[config.mk]
export PLATFORM = asap7
export DESIGN_NAME = pwm_ramp_scheduler
export DESIGN_NICKNAME = d
export VERILOG_FILES = /design/src/rtl/pwm_ramp_scheduler.sv
export SDC_FILE = /design/constraint.sdc
export NUM_CORES = 1
export LEC_CHECK = 0
export CAP_MARGIN = 20
export CORE_MARGIN = 1
export CORE_UTILIZATION = 64
export CORNER = TC
export DETAILED_ROUTE_END_ITERATION = 12
export DONT_BUFFER_PORTS = 1
export PLACE_DENSITY = 0.83
export SYNTH_ARGS = -nofsm -noshare
export SYNTH_HDL_FRONTEND = slang
export SYNTH_SLANG_ARGS = --single-unit
export TNS_END_PERCENT = 20
[constraint.sdc]
# times in ps, capacitances in fF
create_clock -name clk -period 810 [get_ports clk]
set_clock_uncertainty 10 [all_clocks]
set_input_delay 121.5 -clock clk [delete_from_list [all_inputs] [get_ports clk]]
set_output_delay 121.5 -clock clk [all_outputs]
set_load 0.5 [all_outputs]
[src/rtl/pwm_ramp_scheduler.sv]
// Ramp scheduler between the SPI command receiver and the PWM channel bank.
// Holds a target and a current compare value per channel. On every ramp tick
// it walks all channels once and moves each current value one step toward its
// target. Changed values go out on a shared compare bus with a one-hot strobe.
module pwm_ramp_scheduler #(
  parameter int unsigned NUM_CH       = 8,
  parameter int unsigned COMPARE_SIZE = 8,
  parameter int unsigned PERIOD_WIDTH = 12
) (
  input  logic                    clk,
  input  logic                    rst_n,
  input  logic                    cmd_valid,
  input  logic [15:0]             cmd_data,
  output logic                    cmd_ready,
  output logic [COMPARE_SIZE-1:0] compare_out,
  output logic [NUM_CH-1:0]       pwm_wr,
  output logic                    busy,
  output logic                    err
);

  // The address field is 4 bits and at most 8 channels exist, so 3 bits cover ch.
  localparam int unsigned ChW = 3;

  typedef enum logic [1:0] {StIdle, StScan, StWrite} state_e;

  state_e                  state_q;
  logic [ChW-1:0]          ch_q;
  logic                    pending_q;
  logic                    busy_q;
  logic                    err_q;
  logic                    ready_q;
  logic [COMPARE_SIZE-1:0] compare_q;
  logic [NUM_CH-1:0]       pwm_wr_q;

  logic [COMPARE_SIZE-1:0] current_q [NUM_CH];
  logic [COMPARE_SIZE-1:0] target_q  [NUM_CH];
  logic [COMPARE_SIZE-1:0] step_q;
  logic [PERIOD_WIDTH-1:0] period_q;
  logic [PERIOD_WIDTH-1:0] cnt_q;

  logic [3:0]  cmd_addr;
  logic [11:0] cmd_payload;
  logic        wr_target;
  logic        wr_step;
  logic        wr_period;
  logic        cmd_bad;
  logic        tick;

  logic [COMPARE_SIZE-1:0] cur_val;
  logic [COMPARE_SIZE-1:0] tgt_val;
  logic [COMPARE_SIZE-1:0] diff;
  logic [COMPARE_SIZE-1:0] next_val;
  logic                    last_ch;

  assign cmd_addr    = cmd_data[15:12];
  assign cmd_payload = cmd_data[11:0];
  assign tick        = (cnt_q == period_q);
  assign last_ch     = (ch_q == ChW'(NUM_CH - 1));

  // Command address decode; 0x8 belongs to the clock divider and is silently ignored.
  always_comb begin
    wr_target = 1'b0;
    wr_step   = 1'b0;
    wr_period = 1'b0;
    cmd_bad   = 1'b0;
    if (cmd_valid) begin
      if (32'(cmd_addr) < NUM_CH) begin
        wr_target = 1'b1;
      end else if (cmd_addr == 4'h9) begin
        wr_step = 1'b1;
      end else if (cmd_addr == 4'hA) begin
        wr_period = 1'b1;
      end else if (cmd_addr != 4'h8) begin
        cmd_bad = 1'b1;
      end
    end
  end

  // Next compare value: one step toward the target, landing exactly on it when close.
  always_comb begin
    cur_val  = current_q[ch_q];
    tgt_val  = target_q[ch_q];
    diff     = (tgt_val > cur_val) ? (tgt_val - cur_val) : (cur_val - tgt_val);
    next_val = tgt_val;
    if (step_q != '0 && step_q < diff) begin
      next_val = (tgt_val > cur_val) ? (cur_val + step_q) : (cur_val - step_q);
    end
  end

  // Configuration registers written by commands, plus the error pulse.
  always_ff @(posedge clk) begin
    if (!rst_n) begin
      for (int i = 0; i < NUM_CH; i++) begin
        target_q[i] <= '0;
      end
      step_q   <= COMPARE_SIZE'(1);
      period_q <= PERIOD_WIDTH'(255);
      err_q    <= 1'b0;
      ready_q  <= 1'b0;
    end else begin
      if (wr_target) begin
        target_q[cmd_addr[ChW-1:0]] <= cmd_payload[COMPARE_SIZE-1:0];
      end
      if (wr_step) begin
        step_q <= cmd_payload[COMPARE_SIZE-1:0];
      end
      if (wr_period) begin
        period_q <= cmd_payload[PERIOD_WIDTH-1:0];
      end
      err_q   <= cmd_bad;
      ready_q <= 1'b1;
    end
  end

  // Ramp tick counter; a period write restarts the count from zero.
  always_ff @(posedge clk) begin
    if (!rst_n) begin
      cnt_q <= '0;
    end else if (wr_period || tick) begin
      cnt_q <= '0;
    end else begin
      cnt_q <= cnt_q + PERIOD_WIDTH'(1);
    end
  end

  // Scan FSM: visits every channel, spends an extra write cycle on changed ones.
  always_ff @(posedge clk) begin
    if (!rst_n) begin
      state_q   <= StIdle;
      ch_q      <= '0;
      pending_q <= 1'b0;
      busy_q    <= 1'b0;
      compare_q <= '0;
      pwm_wr_q  <= '0;
      for (int i = 0; i < NUM_CH; i++) begin
        current_q[i] <= '0;
      end
    end else begin
      pwm_wr_q <= '0;
      unique case (state_q)
        StIdle: begin
          if (tick || pending_q) begin
            state_q   <= StScan;
            ch_q      <= '0;
            pending_q <= 1'b0;
            busy_q    <= 1'b1;
          end
        end
        StScan: begin
          if (tick) begin
            pending_q <= 1'b1;
          end
          if (cur_val != tgt_val) begin
            compare_q       <= next_val;
            pwm_wr_q        <= NUM_CH'(1) << ch_q;
            current_q[ch_q] <= next_val;
            state_q         <= StWrite;
          end else if (last_ch) begin
            state_q <= StIdle;
            busy_q  <= 1'b0;
          end else begin
            ch_q <= ch_q + ChW'(1);
          end
        end
        StWrite: begin
          if (tick) begin
            pending_q <= 1'b1;
          end
          if (last_ch) begin
            state_q <= StIdle;
            busy_q  <= 1'b0;
          end else begin
            state_q <= StScan;
            ch_q    <= ch_q + ChW'(1);
          end
        end
        default: begin
          state_q <= StIdle;
          busy_q  <= 1'b0;
        end
      endcase
    end
  end

  assign cmd_ready   = ready_q;
  assign compare_out = compare_q;
  assign pwm_wr      = pwm_wr_q;
  assign busy        = busy_q;
  assign err         = err_q;

endmodule
[asap7_excerpts/config.mk]
# Some lines of asap7/config.mk
# The design's config.mk overrides what is set with ?=.
export DONT_USE_CELLS          = *x1p*_ASAP7* *xp*_ASAP7*
export DONT_USE_CELLS          += SDF* ICG*
export IO_PLACER_H             ?= M4
export IO_PLACER_V             ?= M5
export PLACE_DENSITY ?= 0.60
export MIN_ROUTING_LAYER       ?= M2
export MIN_CLK_ROUTING_LAYER   ?= M4
export MAX_ROUTING_LAYER       ?= M7
[asap7_excerpts/tech.lef]
# Some lines of asap7/lef/asap7_tech_1x_201209.lef
LAYER M1
  TYPE ROUTING ;
  DIRECTION VERTICAL ;
  PITCH 0.036 ;
  WIDTH 0.018 ;
END M1
LAYER M2
  TYPE ROUTING ;
  DIRECTION HORIZONTAL ;
  WIDTH 0.018 ;
  PITCH 0.045 0.036 ;
END M2
LAYER M3
  TYPE ROUTING ;
  DIRECTION VERTICAL ;
  PITCH 0.036 ;
  WIDTH 0.018 ;
END M3
LAYER M4
  TYPE ROUTING ;
  DIRECTION HORIZONTAL ;
  PITCH 0.048 ;
  WIDTH 0.024 ;
END M4
LAYER M5
  TYPE ROUTING ;
  DIRECTION VERTICAL ;
  PITCH 0.048 ;
  WIDTH 0.024 ;
END M5
LAYER M6
  TYPE ROUTING ;
  DIRECTION HORIZONTAL ;
  PITCH 0.064 ;
  WIDTH 0.032 ;
END M6
LAYER M7
  TYPE ROUTING ;
  DIRECTION VERTICAL ;
  PITCH 0.064 ;
  WIDTH 0.032 ;
  TYPE ROUTING ;
  DIRECTION VERTICAL ;
END M7
# Some lines of asap7/lef/asap7sc7p5t_28_R_1x_220121a.lef
SITE asap7sc7p5t
  CLASS CORE ;
  SIZE 0.054 BY 0.270 ;
END asap7sc7p5t
[asap7_excerpts/setRC.tcl]
# Some lines of asap7/setRC.tcl
# kohm/um and fF/um, for estimates until the routed wires are extracted.
set_layer_rc -layer M2 -resistance 4.62311E-02 -capacitance 1.84542E-01
set_layer_rc -layer M3 -resistance 3.63251E-02 -capacitance 1.53955E-01
set_layer_rc -layer M4 -resistance 2.03083E-02 -capacitance 1.89434E-01
set_layer_rc -layer M5 -resistance 1.93005E-02 -capacitance 1.71593E-01
set_layer_rc -layer M6 -resistance 1.18619E-02 -capacitance 1.76146E-01
set_layer_rc -layer M7 -resistance 1.25311E-02 -capacitance 1.47030E-01
set_wire_rc -signal -resistance 3.23151E-02 -capacitance 1.73323E-01
set_wire_rc -clock -resistance 5.13971E-02 -capacitance 1.44549E-01
[asap7_excerpts/cells.lib]
/* Excerpt of the cell library that the flow read, with its values unchanged. Cells: for some kinds
   of gate, the type with the most total area after synthesis of the first run. It also covers part
   of the worst setup path after layout of the first run. Delay tables are given for some arcs of
   that path, cut to the rows and columns near its slews and loads. Of an arc's conditions, only
   those that set its delay on the path are kept. The other tables are samples, cut to their first
   index points. All files have the units and conditions of the first. Everything else is left out.
   */
/* asap7/lib/NLDM/asap7sc7p5t_AO_RVT_TT_nldm_211120.lib.gz */
library (asap7sc7p5t_AO_RVT_TT_nldm_211120) {
  delay_model : table_lookup;
  capacitive_load_unit (1,ff);
  leakage_power_unit : "1pW";
  time_unit : "1ps";
  voltage_unit : "1V";
  nom_temperature : 25;
  nom_voltage : 0.7;
  operating_conditions (PVT_0P7V_25C) {
    process : 1;
    temperature : 25;
    voltage : 0.7;
  }
  lu_table_template (delay_template_7x7_x1) {
    variable_1 : input_net_transition;
    variable_2 : total_output_net_capacitance;
  }
  cell (AO211x2_ASAP7_75t_R) {
    area : 0.23328;
    pin (Y) {
      direction : output;
      function : "(A1 * A2) + (B) + (C)";
      max_capacitance : 92.16;
      timing () {
        related_pin : "A1";
        timing_sense : positive_unate;
        timing_type : combinational;
        cell_rise (delay_template_7x7_x1) {
          index_1 ("10, 20, 40");
          index_2 ("2.88, 5.76, 11.52");
          values ( \
            "32.4394, 39.0943, 51.1067", \
            "35.4667, 42.0946, 54.1228", \
            "41.8982, 48.5333, 60.5586" \
          );
        }
      }
    }
    pin (A1) {
      direction : input;
      capacitance : 0.904652;
      rise_capacitance : 0.889725;
      fall_capacitance : 0.904652;
    }
    pin (A2) {
      direction : input;
      capacitance : 0.85239;
      rise_capacitance : 0.844793;
      fall_capacitance : 0.85239;
    }
    pin (B) {
      direction : input;
      capacitance : 0.820134;
      rise_capacitance : 0.806436;
      fall_capacitance : 0.820134;
    }
    pin (C) {
      direction : input;
      capacitance : 0.859869;
      rise_capacitance : 0.859869;
      fall_capacitance : 0.858046;
    }
  }
  cell (AO21x1_ASAP7_75t_R) {
    area : 0.08748;
    leakage_power () {
      value : 121.333;
    }
    pin (Y) {
      direction : output;
      function : "(A1 * A2) + (B)";
      max_capacitance : 46.08;
    }
    pin (A1) {
      direction : input;
      capacitance : 0.556025;
      rise_capacitance : 0.556025;
      fall_capacitance : 0.547479;
    }
    pin (A2) {
      direction : input;
      capacitance : 0.57002;
      rise_capacitance : 0.57002;
      fall_capacitance : 0.56961;
    }
    pin (B) {
      direction : input;
      capacitance : 0.570737;
      rise_capacitance : 0.56451;
      fall_capacitance : 0.570737;
    }
  }
}
/* asap7/lib/NLDM/asap7sc7p5t_INVBUF_RVT_TT_nldm_220122.lib.gz */
library (asap7sc7p5t_INVBUF_RVT_TT_nldm_211120) {
  lu_table_template (delay_template_7x7_x1) {
    variable_1 : input_net_transition;
    variable_2 : total_output_net_capacitance;
  }
  cell (BUFx3_ASAP7_75t_R) {
    area : 0.08748;
    pin (Y) {
      direction : output;
      function : "A";
      max_capacitance : 92.16;
      timing () {
        related_pin : "A";
        timing_sense : positive_unate;
        timing_type : combinational;
        cell_rise (delay_template_7x7_x1) {
          index_1 ("40, 80, 160");
          index_2 ("11.52, 23.04, 46.08");
          values ( \
            "40.228, 55.5787, 85.9752", \
            "47.4627, 62.842, 93.3083", \
            "57.2867, 72.6131, 103.187" \
          );
        }
      }
    }
    pin (A) {
      direction : input;
      capacitance : 0.62959;
      rise_capacitance : 0.62959;
      fall_capacitance : 0.629566;
    }
  }
}
/* asap7/lib/NLDM/asap7sc7p5t_OA_RVT_TT_nldm_211120.lib.gz */
library (asap7sc7p5t_OA_RVT_TT_nldm_211120) {
  lu_table_template (delay_template_7x7_x1) {
    variable_1 : input_net_transition;
    variable_2 : total_output_net_capacitance;
  }
  cell (OA211x2_ASAP7_75t_R) {
    area : 0.11664;
    leakage_power () {
      value : 158.446;
    }
    pin (Y) {
      direction : output;
      function : "(A1 * B * C) + (A2 * B * C)";
      max_capacitance : 92.16;
      timing () {
        related_pin : "B";
        timing_sense : positive_unate;
        timing_type : combinational;
        when : "(A1 * A2 * C)";
        cell_fall (delay_template_7x7_x1) {
          index_1 ("5, 10, 20");
          index_2 ("1.44, 2.88, 5.76");
          values ( \
            "35.09, 39.0991, 45.5272", \
            "36.8354, 40.8781, 47.2683", \
            "40.1358, 44.159, 50.5925" \
          );
        }
      }
    }
    pin (A1) {
      direction : input;
      capacitance : 0.488092;
      rise_capacitance : 0.483123;
      fall_capacitance : 0.488092;
    }
    pin (A2) {
      direction : input;
      capacitance : 0.516908;
      rise_capacitance : 0.516651;
      fall_capacitance : 0.516908;
    }
    pin (B) {
      direction : input;
      capacitance : 0.393812;
      rise_capacitance : 0.393812;
      fall_capacitance : 0.387549;
    }
    pin (C) {
      direction : input;
      capacitance : 0.404454;
      rise_capacitance : 0.404454;
      fall_capacitance : 0.395856;
    }
  }
}
/* asap7/lib/NLDM/asap7sc7p5t_SEQ_RVT_TT_nldm_220123.lib */
library (asap7sc7p5t_SEQ_RVT_TT_nldm_220123) {
  power_lut_template (passive_power_template_7x1) {
    variable_1 : input_transition_time;
  }
  cell (DFFHQNx1_ASAP7_75t_R) {
    area : 0.2916;
    leakage_power () {
      value : 229.737;
    }
    pin (QN) {
      direction : output;
      function : "IQN";
      max_capacitance : 46.08;
    }
    pin (CLK) {
      direction : input;
      capacitance : 0.474736;
      rise_capacitance : 0.474467;
      fall_capacitance : 0.474736;
      internal_power () {
        when : "(!D * !QN)";
        fall_power (passive_power_template_7x1) {
          index_1 ("5, 10, 20");
          values ( \
            "0.573837, 0.570405, 0.564506" \
          );
        }
      }
    }
    pin (D) {
      direction : input;
      capacitance : 0.558822;
      rise_capacitance : 0.558822;
      fall_capacitance : 0.555706;
    }
    ff (IQN,IQNN) {
      clocked_on : "CLK";
      next_state : "!D";
    }
  }
}
/* asap7/lib/NLDM/asap7sc7p5t_SIMPLE_RVT_TT_nldm_211120.lib.gz */
library (asap7sc7p5t_SIMPLE_RVT_TT_nldm_211120) {
  lu_table_template (delay_template_7x7_x1) {
    variable_1 : input_net_transition;
    variable_2 : total_output_net_capacitance;
  }
  cell (AND3x1_ASAP7_75t_R) {
    area : 0.08748;
    leakage_power () {
      value : 100.76;
    }
    pin (Y) {
      direction : output;
      function : "(A * B * C)";
      max_capacitance : 46.08;
    }
    pin (A) {
      direction : input;
      capacitance : 0.589755;
      rise_capacitance : 0.589102;
      fall_capacitance : 0.589755;
    }
    pin (B) {
      direction : input;
      capacitance : 0.553015;
      rise_capacitance : 0.553015;
      fall_capacitance : 0.541101;
    }
    pin (C) {
      direction : input;
      capacitance : 0.55229;
      rise_capacitance : 0.55229;
      fall_capacitance : 0.539277;
    }
  }
  cell (AND4x1_ASAP7_75t_R) {
    area : 0.10206;
    pin (Y) {
      direction : output;
      function : "(A * B * C * D)";
      max_capacitance : 46.08;
      timing () {
        related_pin : "D";
        timing_sense : positive_unate;
        timing_type : combinational;
        cell_rise (delay_template_7x7_x1) {
          index_1 ("20, 40");
          index_2 ("1.44, 2.88, 5.76");
          values ( \
            "36.2086, 43.1849, 55.4628", \
            "38.8643, 45.865, 58.1706" \
          );
        }
      }
    }
    pin (A) {
      direction : input;
      capacitance : 0.59462;
      rise_capacitance : 0.593463;
      fall_capacitance : 0.59462;
    }
    pin (B) {
      direction : input;
      capacitance : 0.552521;
      rise_capacitance : 0.552521;
      fall_capacitance : 0.541169;
    }
    pin (C) {
      direction : input;
      capacitance : 0.549304;
      rise_capacitance : 0.549304;
      fall_capacitance : 0.53609;
    }
    pin (D) {
      direction : input;
      capacitance : 0.567779;
      rise_capacitance : 0.567779;
      fall_capacitance : 0.554802;
    }
  }
  cell (NAND2x1_ASAP7_75t_R) {
    area : 0.08748;
    leakage_power () {
      value : 91.2355;
    }
    pin (Y) {
      direction : output;
      function : "(!A) + (!B)";
      max_capacitance : 46.08;
    }
    pin (A) {
      direction : input;
      capacitance : 0.990183;
      rise_capacitance : 0.990183;
      fall_capacitance : 0.953971;
    }
    pin (B) {
      direction : input;
      capacitance : 0.990331;
      rise_capacitance : 0.988843;
      fall_capacitance : 0.990331;
    }
  }
  cell (OR3x1_ASAP7_75t_R) {
    area : 0.08748;
    pin (Y) {
      direction : output;
      function : "(A) + (B) + (C)";
      max_capacitance : 46.08;
      timing () {
        related_pin : "C";
        timing_sense : positive_unate;
        timing_type : combinational;
        cell_rise (delay_template_7x7_x1) {
          index_1 ("20, 40");
          index_2 ("2.88, 5.76");
          values ( \
            "28.1275, 39.6234", \
            "32.7036, 44.2243" \
          );
        }
      }
    }
    pin (A) {
      direction : input;
      capacitance : 0.591509;
      rise_capacitance : 0.591509;
      fall_capacitance : 0.589412;
    }
    pin (B) {
      direction : input;
      capacitance : 0.553062;
      rise_capacitance : 0.541743;
      fall_capacitance : 0.553062;
    }
    pin (C) {
      direction : input;
      capacitance : 0.553348;
      rise_capacitance : 0.540973;
      fall_capacitance : 0.553348;
    }
  }
}
# ---- Word level (Yosys, flattened, before mapping)
# Memories as Yosys holds them, arrays and structs flattened. A register that Yosys moved wholly into a read port is not among the register bits.
# Index checks and enable logic that the tools add are counted.
dict set report word_totals {
  regBits 57
  mem_bits_rw 128
  input_bits 19
  output_inout_bits 19
  elab_cells 103
  memories 2
}
# memory depth word_bits rd rd_clocked_by_memory_dff write_ports line_no
set mem_list {}
lappend mem_list {current_q 8 8 1 1 8 35} ;# logic [COMPARE_SIZE-1:0] current_q [NUM_CH];
lappend mem_list {target_q 8 8 1 1 8 36} ;# logic [COMPARE_SIZE-1:0] target_q [NUM_CH];
dict set report op_classes {
  addsub 6
  n_lt_le_gt_ge 3
  eq_ne 12
  n_shift 1
  mux 48
  n_bitwise 2
  reduce_logical 18
}
# op count
set ops {}
lappend ops {{$mux 8} 5}
lappend ops {{$mux 1} 27}
lappend ops {{$mux 3} 9}
lappend ops {{$sub 8x8->8} 3}
lappend ops {{$reduce_or 8->1} 2}
lappend ops {{$add 12x1->12 const B} 1}
lappend ops {{$eq 12x12->1} 1}
lappend ops {{$pmux 3 s3} 1}
lappend ops {{$reduce_and 3->1} 3}
lappend ops {{$add 8x8->8} 1}
lappend ops {{$eq 4x4->1 const B} 2}
lappend ops {{$gt 8x8->1} 1}
lappend ops {{$lt 8x8->1} 1}
lappend ops {{$ne 8x8->1} 1}
lappend ops {{$reduce_bool 8->1} 1}
lappend ops {{$shl 1x3->8 const A} 1}
lappend ops {{$mux 2} 3}
lappend ops {{$pmux 2 s3} 1}
lappend ops {{$reduce_and 2->1} 3}
lappend ops {{$reduce_or 5->1} 1}
lappend ops {{$lt 4x4->1 const B} 1}
lappend ops {{$ne 2x2->1 const B} 2}
lappend ops {{$ne 4x4->1 const B} 1}
lappend ops {{$reduce_or 2->1} 2}
lappend ops {{other kinds (14)} 16}

# ---- Logic depth before layout (Yosys ltp)
# Gate-level depths: netlist of the first run.
dict set report logic_depth {
  word_depth 8
  ltp_mapped 22
  mapped_depth_nobuf 17
}

# ---- Least setup slack after synthesis of the first run
# Ideal clock, no wire load.
dict set report synth_path {
  path_type {reg2reg}
  from {register with a tool-made name}
  to {register compare_q[6] (netlist: compare_out[6])}
  setup_ps 20.3
  t_arrival_ps 660.3
  t_required_ps 779.7
  setup_slack_ps 119.4
  stages_incl_launch_ff 22
  n_path_buf 4
  period_less_slack_ps 690.6
  path_cell_list {DFFHQNx1 BUFx6f BUFx6f NAND2x1 OA211x2 AO21x1 OR4x1 NAND2x1 OA31x2 OR3x2 BUFx4f BUFx3 AO21x1 XNOR2x2 FAx1 NOR2x1 OA31x2 MAJx2 AO22x1 XNOR2x2 OR3x1 AND3x1}
}
# item line_no
set synth_lines {}
lappend synth_lines {{end signal: assignment} 154} ;# compare_q <= next_val;
lappend synth_lines {{end: declaration} 32} ;# logic [COMPARE_SIZE-1:0] compare_q;

# ---- The excerpt's cells in the synthesized netlist of the first run
# cell_type count total_area_um2
set synth_cell_usage {}
lappend synth_cell_usage {DFFHQNx1 188 54.821}
lappend synth_cell_usage {AND3x1 257 22.482}
lappend synth_cell_usage {AO21x1 134 11.722}
lappend synth_cell_usage {NAND2x1 116 10.148}
lappend synth_cell_usage {OA211x2 82 9.564}
lappend synth_cell_usage {OR3x1 108 9.448}
lappend synth_cell_usage {AO211x2 9 2.100}
lappend synth_cell_usage {BUFx3 20 1.750}
lappend synth_cell_usage {AND4x1 12 1.225}
lappend synth_cell_usage {{types not in the excerpt (35)} 581 54.063}
lappend synth_cell_usage {total 1507 177.322}

# ---- Slew, load and delay along the final worst setup path of the first run
# With extracted wires. A load is pins plus wire; the timer also models wire resistance, so a delay can differ from the table's value at that load.
dict set report layout_path_start {
  path_type {reg2reg}
  launch_clock_arrival_ps 88.4
}
# cell_type arc edge_in_out wire_delay_in_ps input_slew_ps load_fF arc_delay_ps t_out_ps
set layout_arcs {}
lappend layout_arcs {DFFHQNx3 {CLK -> QN} {rise -> fall} 0.0 19.9 2.47 74.2 162.5}
lappend layout_arcs {BUFx6f {A -> Y} {fall -> fall} 0.1 30.2 61.73 43.7 206.4}
lappend layout_arcs {NAND2x1 {B -> Y} {fall -> rise} 29.9 122.9 0.59 27.8 264.1}
lappend layout_arcs {OA211x2 {C -> Y} {rise -> rise} 0.1 29.7 2.44 34.5 298.6}
lappend layout_arcs {OR3x1 {C -> Y} {rise -> rise} 0.3 21.6 3.22 29.4 328.3}
lappend layout_arcs {AO211x2 {A1 -> Y} {rise -> rise} 1.1 33.1 4.45 42.9 372.3}
lappend layout_arcs {AND4x1 {D -> Y} {rise -> rise} 0.8 27.3 3.39 46.1 419.2}
lappend layout_arcs {NAND2x1 {A -> Y} {rise -> fall} 0.4 38.2 3.13 21.8 441.4}
lappend layout_arcs {OR3x2 {C -> Y} {fall -> fall} 0.3 28.6 15.70 66.3 508.0}
lappend layout_arcs {OA211x2 {C -> Y} {fall -> fall} 5.2 69.2 1.15 59.4 572.6}
lappend layout_arcs {OA31x2 {A3 -> Y} {fall -> fall} 0.1 15.2 1.92 27.5 600.1}
lappend layout_arcs {XNOR2x2 {B -> Y} {fall -> fall} 0.2 15.4 1.57 29.0 629.3}
lappend layout_arcs {OA211x2 {B -> Y} {fall -> fall} 0.1 12.6 2.23 39.8 669.2}
lappend layout_arcs {AOI211x1 {A2 -> Y} {fall -> rise} 0.2 18.4 3.02 29.6 699.0}
lappend layout_arcs {BUFx3 {A -> Y} {rise -> rise} 0.5 49.7 33.95 57.6 757.2}
lappend layout_arcs {AND3x1 {A -> Y} {rise -> rise} 23.7 135.9 0.93 45.2 826.0}
lappend layout_arcs {OR3x1 {A -> Y} {rise -> rise} 0.1 17.1 0.62 16.6 842.7}
dict set report layout_capture {
  t_arrival_ps 842.8
  t_required_ps 874.7
  setup_slack_ps 32.0
}

==> impl_metrics.tcl, run 1 <==
set metrics [dict create \
    status "complete, no violations" \
    critPathLaunchType "register" \
    die_h_um 18.6 \
    port_buffers 0 \
    vias_per_cell 8.62 \
    start_util_pct 64.9 \
    cap_violations 0 \
    cts_resized 0 \
    dr.max_layer_used "M5" \
    routabilityCongestion 0.625 \
    coreArea_um2 273 \
    syn_nets 1527 \
    tightest_slew_ps 201 \
    period_needed_ps 778 \
    layout_common_cells "AND3x1 (257), DFFHQNx1 (187), INVx1 (183)" \
    synth-main-ff-cell "DFFHQNx1" \
    remaining_drc_errors 0 \
    critPathKind "reg -> reg" \
    layout_commonest_cell "AND3x1" \
    syn_to_final_growth_pct 1.57 \
    setup_viol_count_final 0 \
    avgSynthCellArea_um2 0.118 \
    setup_tns_ps 0 \
    grt_max_degree 159 \
    route.m3.wl_um 1890 \
    power.leakage_nw 191 \
    fin_util_pct 66.0 \
    synth_cells 1507 \
    drv_slew 0 \
    cts_tree "done" \
    cts_buffers 17 \
    yosysWarnings 1 \
    routed_wl_um 3890 \
    layout.nets 1449 \
    fp.dieArea_um2 348 \
    critPathArrivalTime_ps 843 \
    num_io_pins 38 \
    hold_violations 0 \
    first_global_vias 11500 \
    ir_worst_vdd_uv 2020 \
    crit_required_ps 875 \
    dr.pass1.iters 6 \
    fmax_mhz 1290 \
    cts_htree_levels 4 \
    syn-cell-area_um2 177 \
    clk_latency_ps 89 \
    root_buffer "BUFx4" \
    hold_slack_ps 14.2 \
    drive_gt1_share_pct 21.4 \
    clk_pin_slew_ps 22 \
    clockBufferDepth 2 \
    die_w_um 18.6 \
    period_share_pct 96.1 \
    ys_seq_area_share_pct 30.9 \
    cp-end-kind "register" \
    num_vias 13500 \
    hold_class "in -> reg" \
    routedWlPerCell_um 2.48 \
    ys_ff_latch 188 \
    diodes 0 \
    power.density_nw_per_um2 3380 \
    synth_cell_types 44 \
    hold_buffers 0 \
    rows 61 \
    power_mw 0.609 \
    clock_sinks 188 \
    m4_length_um 531 \
    maxSlewHeadroom_pct 37.1 \
    dp_hpwl_um 2700 \
    rsz0062_at_grt "false" \
    setup_ws_ps 32.0 \
    drt-m2-wl_um 1370 \
    drtIter0Drc 464 \
    crit_fanout 71 \
    grt_first_pass_wirelength_um 5900 \
    dp_slack_ps 59.7 \
    postCtsSetupBuffers 0 \
    ys_async_sr_fraction_pct 0 \
    grt_util_all_layers_pct 13.2 \
    overflow 0 \
    ant_nets 0 \
]
-- final cells by class --
class | count | area, um2
multi-input combinational | 1026 | 105
fill | 1350 | 92.9
sequential | 188 | 54.9
inverter | 184 | 8.06
clock buffer | 22 | 5.00
tap | 122 | 3.56
clock inverter | 10 | 2.60
timing repair buffer | 12 | 1.17
-- routing by layer --
metal,global-route usage [%],vias to the layer above
M7,0,-
M3,26.3,1102
M5,2.88,0
M2,32.1,7202
M6,0,0
M4,3.09,108
M1,-,5062
-- cells by family after synthesis --
kind of cell / Yosys count / share of synthesized area (%)
AOI/OAI and AO/OA: 338 / 22.2
xor gates and xnor gates: 37 / 3.35
adders and majority gates: 6 / 0.485
buffers and inverters: 293 / 9.94
DFF: 188 / 30.9
and+or+nand+nor: 645 / 33.1
-- final timing paths --
| path | start | to | slack, ps | cells past startpoint |
|---|---|---|---|---|
| max | register | current_q[6][5]$_SDFFCE_PN0P_ | 32 | 16 |
| min | rst_n | cmd_ready$_DFF_P_ | 14 | 0 |
| max reg2reg | register | current_q[6][5]$_SDFFCE_PN0P_ | 32 | 16 |
| min reg2reg | cnt_q[10]$_SDFF_PP0_ | cnt_q[10]$_SDFF_PP0_ | 62 | 2 |
-- synth_stat cells (2+ instances only) --
cell	number	area [um2]
AOI22x1	3	0.437
NAND3x1	5	0.802
AND3x1	257	22.5
OA221x2	2	0.467
NOR2x1	30	2.62
OAI21x1	9	1.05
OR5x1	4	0.467
NAND2x1	116	10.1
BUFx12f	2	0.525
BUFx4f	10	1.17
BUFx3	20	1.75
OA211x2	82	9.56
OR2x2	35	3.06
AO21x1	134	11.7
OAI22x1	7	1.02
AO211x2	9	2.10
OR4x1	19	1.94
AOI21x1	7	0.816
MAJx2	5	0.656
OR3x1	108	9.45
AO221x1	5	0.729
BUFx6f	6	0.875
AOI211x1	15	2.62
BUFx2	69	5.03
INVx1	183	8.00
OA21x2	36	3.67
OA31x2	4	0.875
AND2x2	39	3.41
XNOR2x2	22	3.53
NOR3x1	18	2.89
XOR2x2	15	2.41
AO31x2	10	2.33
AO32x1	11	1.28
DFFHQNx1	188	54.8
AOI221x1	2	0.408
AND4x1	12	1.22
-- sequential cells by signal (all words and copies together) (netlist names), named ones only --
signal / flops
compare_out: 8
current_q: 64
target_q: 64
step_q: 8
ch_q: 3
period_q: 12
cnt_q: 12
pending_q: 1
cmd_ready: 1
busy: 1
state_q: 2
err: 1
pwm_wr: 8
-- worst max-delay path: stages, from the launching register on --
cell and delay, ps:
DFFHQNx3 74, BUFx6f 44, NAND2x1 28, OA211x2 34
OR3x1 29, AO211x2 43, AND4x1 46, NAND2x1 22
OR3x2 66, OA211x2 59, OA31x2 28, XNOR2x2 29
OA211x2 40, AOI211x1 30, BUFx3 58, AND3x1 45
OR3x1 17
-- metrics by stage --
step                instance area (um2)  cells
floorplan                           177   1507
global placement                    173   1532
detailed placement                  173   1532
CTS                                 180   1564
global route                        180   1564
finish                              180   1564
-- power by group --
group	internal [mW]	leakage, nW	switching, mW
registers	0.277	41.2	0.00217
clock network	0.142	9.52	0.123
logic	0.0207	140	0.0445
total	0.439	191	0.169
Note: power is estimated with default switching activity, not from simulation.
==> run 2, diff against run 1 <==
ABC_AREA = 1   (was unset)
CORE_UTILIZATION = 45   (was 64)
PLACE_DENSITY = 0.63   (was 0.83)
SLEW_MARGIN = 20   (was unset)
==> impl_metrics.tcl, run 2 <==
set metrics [dict create \
    synth_cells 1352 \
    clockBufferDepth 2 \
    cts_resized 0 \
    cp-end-kind "register" \
    crit_required_ps 878 \
    hold_violations 0 \
    yosys.area_share.simple_pct 22.7 \
    drv_slew 0 \
    syn_nets 1372 \
    fmax_mhz 1300 \
    remaining_drc_errors 0 \
    ys_async_sr_fraction_pct 0 \
    vias_per_cell 7.58 \
    dr.pass1.iters 4 \
    num_vias 11200 \
    coreArea_um2 369 \
    yosysWarnings 1 \
    cap_violations 0 \
    p_switching_mw 0.173 \
    p_sw_share_pct 27.4 \
    fp.dieArea_um2 453 \
    layout.nets 1338 \
    power.density_nw_per_um2 3650 \
    ir_worst_vdd_uv 1680 \
    yosysMostFrequentCell "INVx1" \
    first_global_vias 9958 \
    power_mw 0.632 \
    pwr-share-comb_pct 14.9 \
    top_regs "current_q: 64 flops, target_q: 64 flops" \
    p_int_mw 0.459 \
    nFillCells 1894 \
    period_share_pct 95.0 \
    clock_sinks 188 \
    setup_tns_ps 0 \
    drtIter0Drc 156 \
    clockPowerShare_pct 40.8 \
    dp_slack_ps 44.2 \
    grt_first_pass_wirelength_um 5430 \
    synth_comb_area_leader "compound AO/OA/AOI/OAI gates" \
    routed_wl_um 3520 \
    critPathKind "reg -> reg" \
    status "complete, no violations" \
    ys_seq_area_share_pct 32.7 \
    setup_ws_ps 40.6 \
    ys_ff_latch 188 \
    overflow 0 \
    avgSynthCellArea_um2 0.124 \
    drive_gt1_share_pct 14.0 \
    syn_to_final_growth_pct 3.31 \
    die_h_um 21.3 \
    critPathArrivalTime_ps 837 \
    tightest_slew_ps 233 \
    period_needed_ps 769 \
    routedWlPerCell_um 2.39 \
    cts_buffers 17 \
    clk_pin_slew_ps 19 \
    clk_latency_ps 90 \
    synth_adder_area_share_pct 0.122 \
    grt_util_all_layers_pct 9.51 \
    yosysTopAreaCell "DFFHQNx1" \
    power.leakage_nw 168 \
    ant_nets 0 \
    m4_length_um 273 \
    synth-main-ff-cell "DFFHQNx1" \
    start_util_pct 45.5 \
    netlist_top_cells_count "INVx1 (203), DFFHQNx1 (188), OAI21x1 (174), AOI21x1 (143), NOR2x1 (124)" \
    diodes 0 \
    num_io_pins 38 \
    seq_power_share_pct 44.3 \
    rrSetupSlack_ps 41 \
    synth_compound_area_share_pct 30.7 \
    synth_cell_types 35 \
    grt_max_degree 45 \
    drt-m2-wl_um 1520 \
    maxSlewHeadroom_pct 27.1 \
    die_w_um 21.3 \
    route.m3.wl_um 1690 \
    hold_class "in -> reg" \
    root_buffer "BUFx4" \
    synthTopCellsByArea "DFFHQNx1 (33%), OAI21x1 (12%), AOI21x1 (10%)" \
    cts_tree "done" \
    rsz0062_at_grt "false" \
    layout_commonest_cell "INVx1" \
    synth_xor_xnor_area_share_pct 4.32 \
    hold_slack_ps 23.9 \
    setup_viol_count_final 0 \
    critPathLaunchType "register" \
    dp_hpwl_um 2560 \
    crit_fanout 41 \
    layout_common_cells "INVx1 (202), DFFHQNx1 (186), OAI21x1 (174)" \
    port_buffers 0 \
    synth_top_area_share_pct 32.7 \
    syn-cell-area_um2 167 \
    rows 71 \
    cts_htree_levels 4 \
    routabilityCongestion 0.568 \
]
-- run 2: through the flow --
step / cells / util (%) / instance area (um2)
final: 1473 / 47.0 / 173
after global routing: 1473 / 47.0 / 173
after CTS: 1471 / 46.9 / 173
after detailed placement: 1439 / 45.2 / 167
after global placement: 1439 / 45.2 / 167
after floorplan: 1352 / - / 167
-- run 2: power groups by stage --
stage / combinational (mW) / sequential, mW / clock, mW
3_3_place_gp: 0.0925 / 0.290 / 0
3_5_place_dp: 0.0929 / 0.290 / 0
6_report: 0.0942 / 0.280 / 0.258
4_1_cts: 0.0930 / 0.280 / 0.260
2_1_floorplan: 0.0830 / 0.290 / 0
5_1_grt: 0.0985 / 0.279 / 0.269
-- run 2: cell type report --
cell class | instances | area, um2 | area share [%]
Clock buffer | 29 | 5.99 | 3.46
Clock inverter | 3 | 0.292 | 0.169
Inverter | 208 | 9.32 | 5.38
Multi-Input combinational cell | 890 | 96.9 | 56.0
Sequential cell | 188 | 54.9 | 31.7
Tap cell | 142 | 4.14 | 2.39
Timing Repair Buffer | 13 | 1.47 | 0.851
-- run 2: worst paths after layout --
kind / startpoint / end / cells past startpoint
min reg2reg: period_q[4]$_SDFFE_PN1P_ / period_q[4]$_SDFFE_PN1P_ / 1
max: register / compare_out[7]$_SDFFE_PN0P_ / 20
max reg2reg: register / compare_out[7]$_SDFFE_PN0P_ / 20
min: rst_n / cmd_ready$_DFF_P_ / 1
-- run 2: timing repair --
item | 4_1_cts | 5_1_grt
endpoints found under the hold margin | 0 | 1
endpoints found under the setup margin | 0 | 63
setup buffers | 0 | 1
hold buffers | 0 | 1
-- run 2: per-layer routing --
layer | part of all wire (%) | global-route usage, % | vias up
M7 | 0 | 0 | -
M1 | - | - | 4390
M4 | 7.8 | 2.42 | 43
M5 | 1.1 | 1.52 | 0
M3 | 48 | 18.2 | 487
M2 | 43 | 24.2 | 6251
M6 | 0 | 0 | 0
-- run 2: logic make-up (layout without fill, tap and decap cells) --
family                   Yosys count  count (layout)
AO/OA/AOI/OAI                    445             445
AND/OR/NAND/NOR                  399             399
buffers and inverters            274             253
flip-flops                       188             188
XOR/XNOR                          45              45
adder cells (fa/ha/maj)            1               1
-- run 2: critical path, cell delays in order, from the launching register on --
cell and delay (ps):
DFFHQNx3 88, BUFx6f 41, AOI21x1 29, OAI21x1 17, AOI21x1 22, NOR2x2 29, XOR2x2 52, NOR2x2 22
NAND2x2 23, NOR2x2 32, INVx4 36, NAND2x2 40, NAND2x1 25, AOI21x1 21, XOR2x1 35, NAND2x2 20
INVx2 14, AOI21x1 16, OAI21x1 40, OAI21x1 79, AOI21x1 20
